==> config.mk <==
export PLATFORM = ihp-sg13g2
export DESIGN_NAME = soc_run_supervisor
export DESIGN_NICKNAME = d
export VERILOG_FILES = /design/src/rtl/soc_run_supervisor.sv
export SDC_FILE = /design/constraint.sdc
export NUM_CORES = 1
export LEC_CHECK = 0
export BUFFER_PORTS_ARGS = -buffer_cell sg13g2_buf_4
export CAP_MARGIN = 20
export CORE_MARGIN = 17
export CORE_UTILIZATION = 30
export DETAILED_ROUTE_END_ITERATION = 12
export GPL_TIMING_DRIVEN = 0
export PLACE_DENSITY_LB_ADDON = 0.12
export SYNTH_ARGS = -nofsm -noshare
export SYNTH_HDL_FRONTEND = slang
export SYNTH_SLANG_ARGS = --single-unit
==> constraint.sdc <==
create_clock -name clk -period 2.5 [get_ports clk]
set_clock_uncertainty 0.05 [all_clocks]
set_input_delay 0.25 -clock clk [delete_from_list [all_inputs] [get_ports clk]]
set_output_delay 0.25 -clock clk [all_outputs]
set_load 0.01 [all_outputs]
==> src/rtl/soc_run_supervisor.sv <==
// Host-side run supervisor for the SoC start/finish handshake: holds the CPU in reset,
// pulses start, waits for the finish rise, counts cycles and reports sticky run status.
module soc_run_supervisor #(
    parameter int RST_CYCLES = 3,
    parameter int MAX_CYCLES = 10000,
    parameter int CNT_W      = 16
) (
    input  logic             clk,
    input  logic             rst_b,
    input  logic             go,
    input  logic             abort,
    input  logic             cpu_finish,
    output logic             cpu_rst_b,
    output logic             cpu_start,
    output logic             busy,
    output logic             done,
    output logic             timed_out,
    output logic             aborted,
    output logic [CNT_W-1:0] cycles
);

    typedef enum logic [2:0] {
        S_IDLE,
        S_RSTQ,
        S_SETTLE,
        S_PULSE,
        S_WAITLO,
        S_WAITHI,
        S_DONE
    } state_t;

    localparam int              PH_W    = (RST_CYCLES > 1) ? $clog2(RST_CYCLES) : 1;
    localparam logic [PH_W-1:0] PH_LOAD = PH_W'(RST_CYCLES - 1);
    localparam logic [CNT_W-1:0] CNT_MAX = CNT_W'(MAX_CYCLES);

    state_t            state;
    logic [PH_W-1:0]   phase;
    logic [CNT_W-1:0]  cycles_inc;

    assign cycles_inc = cycles + CNT_W'(1);

    // NOTE: every register, including outputs, lives in this one block and uses <= only,
    // so each branch sees the pre-edge values and the reset is purely synchronous.
    always_ff @(posedge clk) begin
        if (!rst_b) begin
            state     <= S_IDLE;
            phase     <= '0;
            cpu_rst_b <= 1'b0;
            cpu_start <= 1'b0;
            busy      <= 1'b0;
            done      <= 1'b0;
            timed_out <= 1'b0;
            aborted   <= 1'b0;
            cycles    <= '0;
        end else if (abort && state != S_IDLE) begin
            // Abort overrides everything; cycles freezes and only the aborted flag remains.
            state     <= S_IDLE;
            busy      <= 1'b0;
            cpu_start <= 1'b0;
            cpu_rst_b <= 1'b0;
            aborted   <= 1'b1;
            done      <= 1'b0;
        end else begin
            case (state)
                S_IDLE: begin
                    if (go) begin
                        state     <= S_RSTQ;
                        busy      <= 1'b1;
                        cycles    <= '0;
                        done      <= 1'b0;
                        timed_out <= 1'b0;
                        aborted   <= 1'b0;
                        cpu_rst_b <= 1'b0;
                        phase     <= PH_LOAD;
                    end
                end
                S_RSTQ: begin
                    if (phase == '0) begin
                        state     <= S_SETTLE;
                        cpu_rst_b <= 1'b1;
                    end else begin
                        phase <= phase - PH_W'(1);
                    end
                end
                S_SETTLE: begin
                    state     <= S_PULSE;
                    cpu_start <= 1'b1;
                end
                S_PULSE: begin
                    state     <= S_WAITLO;
                    cpu_start <= 1'b0;
                end
                S_WAITLO: begin
                    cycles <= cycles_inc;
                    if (cycles_inc == CNT_MAX) begin
                        state     <= S_IDLE;
                        busy      <= 1'b0;
                        timed_out <= 1'b1;
                        cpu_rst_b <= 1'b0;
                    end else if (!cpu_finish) begin
                        state <= S_WAITHI;
                    end
                end
                S_WAITHI: begin
                    // A finish rise on the boundary cycle beats the timeout.
                    if (cpu_finish) begin
                        state <= S_DONE;
                        done  <= 1'b1;
                    end else begin
                        cycles <= cycles_inc;
                        if (cycles_inc == CNT_MAX) begin
                            state     <= S_IDLE;
                            busy      <= 1'b0;
                            timed_out <= 1'b1;
                            cpu_rst_b <= 1'b0;
                        end
                    end
                end
                S_DONE: begin
                    state <= S_IDLE;
                    busy  <= 1'b0;
                end
                default: begin
                    state <= S_IDLE;
                    busy  <= 1'b0;
                end
            endcase
        end
    end

endmodule

Yosys cells after proc, flatten, opt, wreduce, memory -nomap -nowiden:

Index checks and enable logic that the tools add are counted.

* equality and inequality tests: 13
* reductions and logical operators: 20
* magnitude comparators: 0
* $add $sub $neg: 2
* multiplexer cells: 30
* divide/modulo/power cells: 0
* shifts and indexed selects: 0
* bitwise operators: 3
* $mul: 0

Operator list (count)
* case mux 16 bit (3 select lines): 1
* two-way mux 16 bit: 2
* two-way mux 3 bit: 6
* case mux 3 bit (6 select lines): 1
* adder 16 x 1 -> 16 bit (second input constant): 1
* equality test 16 x 14 -> 1 bit (second input constant): 1
* AND reduction 4 bit: 4
* two-way mux 1 bit: 12
* inequality test 2 bit (second input constant): 5
* nonzero test 2 bit: 5
* case mux 1 bit (4 select lines): 2
* equality test 3 x 2 -> 1 bit (second input constant): 2
* equality test 3 bit (second input constant): 2
* inequality test 3 bit (second input constant): 2
* AND reduction 3 bit: 2
* nonzero test 3 bit: 2
* two-way mux 2 bit: 2
* case mux 1 bit (2 select lines): 2
* case mux 2 bit (2 select lines): 1
* nonzero test 4 bit: 1
* equality test 3 x 1 -> 1 bit (second input constant): 1
* zero test 3 bit: 1
* NOT 1 bit: 3
* case mux 1 bit (3 select lines): 1
* other kinds (6): 6

* memories: 0
* output and inout bits: 22
* logic and storage cells: 77
* bits in latches: 0
* bits in writable memories: 0
* bits in registers: 27
* memory bits (read-only): 0
* bits of input ports: 5

Depth between registers and ports, before layout:

Gate-level depths: netlist of run 1.

* word-level depth: 5
* mapped depth: 8
* depth with buffers taken out: 5

Least setup slack after synthesis of run 1:

OpenSTA, ideal clock, no wires.

* kind: register to register
* from: reg cycles[2]
* to: reg state[0]
* library setup time: 0.135 ns
* buffers on the path: 0
* setup slack: 1.205 ns
* stages on the path, launching flop included: 6
* arrival time: 1.110 ns
* cells stage by stage: dfrbpq_1 nand4_1 nor3_2 nand4_1 o21ai_1 a221oi_1

* longest elaborated chain between the ends: 4

Ends and longest elaborated chain
* start, declared: RTL line 19 `output logic [CNT_W-1:0] cycles`
* start signal, assigned: RTL line 94 `cycles <= cycles_inc;`
* start signal, assigned: RTL line 110 `cycles <= cycles_inc;`
* adder 16 x 1 -> 16 bit (*): RTL line 40 `assign cycles_inc = cycles + CNT_W'(1);`
* equality test 16 x 14 -> 1 bit (*): RTL line 95, 111
* two-way mux 3 bit or inequality test 3 bit (tied branches)
* case mux 3 bit (6 select lines) or AND reduction 4 bit (tied branches)
* end signal, assigned: RTL line 67 `state <= S_RSTQ;`
* end signal, assigned: RTL line 96 `state <= S_IDLE;`
* end signal, assigned: RTL line 112 `state <= S_IDLE;`
* end, declared: RTL line 36 `state_t state;`

Every way passes the cells marked *; elsewhere a longest branch is shown, timed or not.
A chain may end at the register's enable or synchronous reset.

Worst setup path in the final report of run 1:

* from: reg state[0]
* to: reg timed_out

* longest elaborated chain between the ends: 4

Ends and longest elaborated chain
* start signal, assigned: RTL line 46 `state <= S_IDLE;`
* start signal, assigned: RTL line 57 `state <= S_IDLE;`
* start signal, assigned: RTL line 67
* parallel branches: the longest is 4 deep, another holds AND reduction 4 bit
* end signal, assigned: RTL line 52 `timed_out <= 1'b0;`
* end signal, assigned: RTL line 71 `timed_out <= 1'b0;`
* end signal, assigned: RTL line 98 `timed_out <= 1'b1;`
* end, declared: RTL line 17 `output logic timed_out,`

Several ways; the timed one is not identified.

==> results of run 1 <==
==> cells by family after synthesis <==
kind of cell,Yosys count
compound gates,44
xor+xnor,7
buf+inv,19
flops,27
mux,2
other cells,1
simple gates,89
==> flip-flops by register name (all words and copies together) (netlist names) <==
name and count:
state 3, aborted 1, timed_out 1, cycles 16, done 1, cpu_start 1, phase 2, busy 1
cpu_rst_b 1
==> layer usage <==
layer	share of wire (%)	vias up
Metal1	-	778
Metal2	53	584
Metal3	45	25
Metal4	2.0	0
Metal5	0	-
==> through the flow <==
| step | area [sq um] | power, mW | instances | utilization [%] | hold slack [ps] |
|---|---|---|---|---|---|
| 3_3_place_gp | 3390 | 0.776 | 241 | 37.2 | 234 |
| 5_1_grt | 3510 | 0.994 | 253 | 38.5 | 156 |
| 3_5_place_dp | 3440 | 0.785 | 247 | 37.7 | 243 |
| 6_report | 3510 | 0.944 | 253 | 38.5 | 168 |
| 4_1_cts | 3510 | 0.956 | 253 | 38.5 | 161 |
| 2_1_floorplan | 3020 | 0.728 | 215 | - | 245 |
==> final cells by class <==
| class | instances | share of cell area (%) |
|---|---|---|
| clock buffers | 5 | 2.07 |
| flip-flops and latches | 27 | 37.6 |
| multi-input cells | 142 | 39.2 |
| inverters | 12 | 1.86 |
| tie cells | 27 | 5.58 |
| plain buffers | 7 | 1.55 |
| clock inverters | 1 | 0.155 |
| repair buffers | 32 | 12.0 |
==> Yosys cell counts, drive strengths merged <==
| master | n |
|---|---|
| a22oi | 1 |
| dfrbpq | 27 |
| or2 | 6 |
| mux2 | 2 |
| nand2b | 5 |
| nor3 | 7 |
| xnor2 | 7 |
| buf | 7 |
| nand4 | 3 |
| nor4 | 10 |
| nor2 | 28 |
| tiehi | 1 |
| nor2b | 4 |
| a21o | 3 |
| nand3b | 4 |
| nand3 | 3 |
| nand2 | 11 |
| a21oi | 17 |
| o21ai | 21 |
| and2 | 6 |
| and4 | 2 |
| inv | 12 |
| a221oi | 2 |
==> cell usage in the layout (no fill, tap or decap), drive strengths merged, types with 4 or more instances in the layout <==
cell type | synthesis | routed
nor2 | 28 | 28
nand3b | 4 | 4
nor2b | 4 | 4
buf | 7 | 44
dfrbpq | 27 | 27
nor3 | 7 | 7
a21oi | 17 | 17
nand2 | 11 | 11
xnor2 | 7 | 7
nand2b | 5 | 5
o21ai | 21 | 21
tiehi | 1 | 27
inv | 12 | 13
or2 | 6 | 6
nor4 | 10 | 10
and2 | 6 | 6
==> power by group <==
group	switching [mW]	internal (mW)	total, mW
Combinational	0.0859	0.0619	0.148
Clock	0.0942	0.0753	0.170
Sequential	0.0114	0.614	0.626
Total	0.191	0.752	0.944
==> worst paths after layout <==
check / slack (ps) / to / cells past startpoint
worst min-delay path: 170 / phase[0] / 2
worst max-delay path: 770 / timed_out / 11
worst min register to register: 250 / aborted / 2
worst max register to register: 770 / timed_out / 11
==> impl_metrics.csv, run 1 <==
group,metric,value,unit
synth,yosys.cell_types.count,27,
setup_path,critPathRequiredTime,2540,ps
synth,yosys.area_share.simple,28.9,%
global_routing,grt.busiest_layer,"Metal2",
setup_path,standard_cell_with_the_maximum_stage_delay_on_the_critical_path,"sg13g2_dfrbpq_1",
clock_tree,cts-root-to-sink-buffers,2,
floorplan,die_area,0.0172,sq mm
synth,yosys_top_cell_by_area,"sg13g2_dfrbpq_1",
clock_tree,postCtsResizedCells,0,
floorplan,core_area,0.00912,sq mm
setup_path,worst_setup_path_category,"reg2reg",
placement,placement.setup.worst_slack,764,ps
routing,first_drt_pass_iteration_count,4,
sta,grt_setup_unrepaired,"false",
routing,routed-via-count,1387,
placement,final_replace_weighted_congestion,0.474,
final_layout,num-nets-final,259,
clock_tree,tritoncts_num_sinks,27,
setup_path,crit_chain,"buf_2 > buf_1 > a21o_1 > mux2_1 > buf_2 > buf_1 > or2_1 > buf_1 > buf_1 > nor4_2 > or2_1",
setup_path,cp_buf_inv_count,6,
sta,max_fanout_violation_count,0,
clock_tree,ctsHoldBuffers,0,
clock_tree,clk_latency,200,ps
placement,detailedPlacementHpwl,4.33,mm
sta,hold_violations,0,
routing,detailed_route_wire_length,5.46,mm
global_routing,grt_antenna_before_repair,0,
setup_path,r2r-start,"state[0]",
global_routing,grt-ovfl-total,0,
placement,placement.io_buffers,26,
global_routing,first_global_vias,1401,
clock_tree,tritoncts_clock_tree,"built",
power,cellLeakagePower,358,nW
floorplan,top_level_ports,27,
synth,register_area_share_after_synthesis,46.8,%
floorplan,die-height,131,microns
setup_path,critical_path.startpoint_type,"flop",
floorplan,die-width,131,microns
sta,final.setup.tns,0,ps
setup_path,cp_slowest_stage_delay,180,ps
routing,detailroute.wirelength.metal3,2.43,mm
sta,final_cycle_share,69.3,%
hold_path,hold_path_startpoint,"rst_b",
synth,synth_warnings,1,
global_routing,groute.usage.overall,4.60,%
sta,timing.final.ws_setup,768,ps
synth,synth_compound_area_share,15.0,%
clock_tree,cts_root_buffer,"sg13g2_buf_4",
flow_run,drv_cap,0,
synth,syn_inst,189,
setup_path,worst_path_most_repeated_cell,"sg13g2_buf_1",
clock_tree,tritoncts.num_buffers,5,
routing,vias_per_cell,5.48,
clock_tree,number_of_levels_the_h_tree_was_split_into,2,
routing,routed-wl-metal4,110,microns
routing,detail_route.iter0.violations,46,
global_routing,grtUsagemetal4,0.110,%
floorplan,start_util,31.0,%
synth,synth_comb_area_leader,"simple AND/OR/NAND/NOR gates",
setup_path,arrival,1770,ps
floorplan,placement_rows,25,
routing,drt-wirelength-per-cell,21.6,microns
setup_path,crit_path_end_kind,"flop",
routing,drt-metal2-wl,2.92,mm
global_routing,gr-usage-metal2,11.1,%
clock_tree,post-cts-setup-buffers,0,
hold_path,hold_path_class,"in2reg",
sta,setup_viol,0,
sta,fmaxAchievable,577,MHz
synth,syn_avg_cell_area,15.0,sq um
synth,netlist.area_leader.share,46.8,%
synth,synth.cell_area,0.00283,sq mm
sta,slew_hr,83.5,%
routing,route.detailed.drc,0,
global_routing,grt_pass1_wl,8.88,mm
final_layout,regArea,0.00132,sq mm
setup_path,critical_path.startpoint,"state[0]",
global_routing,grt_start_max_net_pins,9,
final_layout,drive_gt1_share,14.6,%
clock_tree,clk_pin_slew,50,ps
status,outcome,"finished, final reports clean",
synth,synth-xor-area-share,3.59,%
global_routing,metal3_resource_use_gr,7.61,%
synth,synth.mux.area_fraction,1.28,%
final_layout,multiInputGateArea,0.00138,sq mm
routing,ant_nets,0,
sta,pins_over_their_slew_limit,0,
sta,timing_worst_slew_pin_value,413,ps
synth,synth.top_cells.by_area,"sg13g2_dfrbpq_1 47%, sg13g2_nor2_1 7.2%, sg13g2_o21ai_1 6.7%, sg13g2_a21oi_1 5.5%, sg13g2_xnor2_1 3.6%",
floorplan,tapcell.inserted,0,
setup_path,critPathMaxFanout,8,
final_layout,nFillCells,614,
power,irDropWorstVdd,2230,uV
synth,synth-seq-cells,27,
sta,timing.final.crit_period,1730,ps
final_layout,insertedDiodeCount,0,
power,power_density,268,mW/mm^2
setup_path,critical_path.top_delay_family,"buffers and inverters",
final_layout,flow.area_growth_from_synthesis,24.3,%
Power figures use the tool's default switching activity.
==> inputs of run 2 (changes only) <==
==> constraint.sdc (replaced) <==
create_clock -name clk -period 1.4 [get_ports clk]
set_clock_uncertainty 0.05 [all_clocks]
set_input_delay 0.14 -clock clk [delete_from_list [all_inputs] [get_ports clk]]
set_output_delay 0.14 -clock clk [all_outputs]
set_load 0.01 [all_outputs]
==> run 2 against run 1 <==
Power grew 86%; first-iteration DRC count is 39% higher; fmax rose by 30%; sequential share of layout area fell by 1.8 points; global-route usage is the same; critical path type unchanged.
==> impl_metrics.csv, run 2 (synthesized netlist as in run 1, its figures left out) <==
group,metric,value,unit
placement,final_replace_weighted_congestion,0.474,
placement,placement.io_buffers,26,
routing,drt-wirelength-per-cell,21.3,microns
floorplan,top_level_ports,27,
final_layout,top_regs,"cycles x16, state x3, phase x2",
global_routing,first_global_vias,1410,
final_layout,layout_commonest_cell,"sg13g2_buf_4",
clock_tree,tritoncts_clock_tree,"built",
clock_tree,clk_latency,200,ps
routing,detailed_route_wire_length,5.62,mm
final_layout,drive_gt1_share,19.7,%
power,power_density,474,mW/mm^2
clock_tree,tritoncts_num_sinks,27,
clock_tree,ctsHoldBuffers,0,
setup_path,critPathMaxFanout,8,
floorplan,start_util,31.0,%
global_routing,grt_start_max_net_pins,9,
clock_tree,tritoncts.num_buffers,5,
sta,pins_over_their_slew_limit,0,
hold_path,hold_path_startpoint,"rst_b",
global_routing,grt_pass1_wl,8.86,mm
clock_tree,clk_pin_slew,50,ps
global_routing,grt_antenna_before_repair,0,
setup_path,crit_path_end_kind,"flop",
setup_path,r2r-start,"state[0]",
setup_path,critPathRequiredTime,1430,ps
placement,detailedPlacementHpwl,4.33,mm
sta,slew_hr,91.3,%
sta,timing.final.ws_setup,67.6,ps
final_layout,regMostFlops,"cycles",
hold_path,hold_path_class,"in2reg",
power,total_power,1.75,mW
final_layout,commonest_non_fill_non_tap_cells_in_the_layout,"33 x sg13g2_buf_4, 27 x sg13g2_nor2_1, 27 x sg13g2_tiehi",
flow_run,drv_cap,0,
routing,vias_per_cell,5.41,
floorplan,die_area,0.0172,sq mm
setup_path,critical_path.startpoint_type,"flop",
sta,max_fanout_violation_count,0,
routing,detail_route.iter0.violations,64,
final_layout,insertedDiodeCount,0,
sta,timing_worst_slew_pin_value,217,ps
global_routing,grt-ovfl-total,0,
final_layout,max_reg_flops,16,
routing,ant_nets,0,
setup_path,worst-r2r-setup-slack,70,ps
power,irDropWorstVdd,4160,uV
clock_tree,number_of_levels_the_h_tree_was_split_into,2,
sta,final_cycle_share,95.2,%
setup_path,worst_setup_path_category,"reg2reg",
power,cellLeakagePower,349,nW
routing,first_drt_pass_iteration_count,4,
floorplan,die-width,131,microns
sta,grt_setup_unrepaired,"true",
sta,timing.final.crit_period,1330,ps
floorplan,die-height,131,microns
sta,fmaxAchievable,751,MHz
setup_path,critical_path.startpoint,"state[0]",
global_routing,groute.usage.overall,4.60,%
final_layout,flow.area_growth_from_synthesis,30.8,%
sta,setup_viol,0,
setup_path,arrival,1360,ps
clock_tree,cts_root_buffer,"sg13g2_buf_4",
sta,final.setup.tns,0,ps
routing,route.detailed.drc,0,
routing,routed-via-count,1428,
floorplan,tapcell.inserted,0,
sta,hold_violations,0,
final_layout,num-nets-final,270,
floorplan,core_area,0.00912,sq mm
placement,placement.setup.worst_slack,-336,ps
sta,hold-worst-slack,63.5,ps
clock_tree,cts-root-to-sink-buffers,2,
floorplan,placement_rows,25,
status,outcome,"finished, final reports clean",
-- run 2: repair_timing --
action | in CTS | in global routing
setup buffers | 2 | 11
resized for setup | 10 | 8
pin swaps | 4 | 8
endpoints found under the setup margin | 18 | 14
endpoints found under the hold margin | 0 | 0
-- run 2: final timing paths --
path | to | cells past startpoint
setup / recovery | cycles[12] | 10
hold / removal | phase[0] | 2
setup reg to reg | cycles[12] | 10
hold reg to reg | aborted | 2
-- run 2: critical path, stage by stage (launching register included) --
cell	delay, ps
sg13g2_dfrbpq_1	180
sg13g2_buf_2	90
sg13g2_buf_8	80
sg13g2_a21o_1	120
sg13g2_mux2_2	150
sg13g2_buf_8	80
sg13g2_or2_1	120
sg13g2_buf_8	90
sg13g2_buf_8	70
sg13g2_o21ai_1	80
sg13g2_a21oi_1	80
-- run 2: layer usage --
layer	up-vias	routed length, microns	track usage, %
Metal2	611	3040	11.0
Metal4	0	91	0.110
Metal3	18	2490	7.71
Metal5	-	0	0
Metal1	799	-	-
-- run 2: final cells by class --
| class | count | area, sq um |
|---|---|---|
| fillers | 613 | 5420 |
| multi-input cells | 142 | 1390 |
| flip-flops and latches | 27 | 1320 |
| repair buffers | 45 | 604 |
| tie cells | 27 | 196 |
| clock buffers | 5 | 72.6 |
| inverters | 12 | 65.3 |
| plain buffers | 5 | 38.1 |
| clock inverters | 1 | 5.44 |
-- run 2: report_power, final --
part | internal (mW) | total [mW] | switching (mW)
logic | 0.165 | 0.331 | 0.165
registers | 1.10 | 1.12 | 0.0203
clock network | 0.135 | 0.304 | 0.169
-- run 2: metrics by stage --
step                      utilization (%)  std cells  cell area, sq um
final                                40.6        264              3700
after floorplan                         -        215              3020
after CTS                            39.2        254              3570
after detailed placement             37.7        247              3440
after global placement               37.2        241              3390
after global routing                 40.6        264              3700
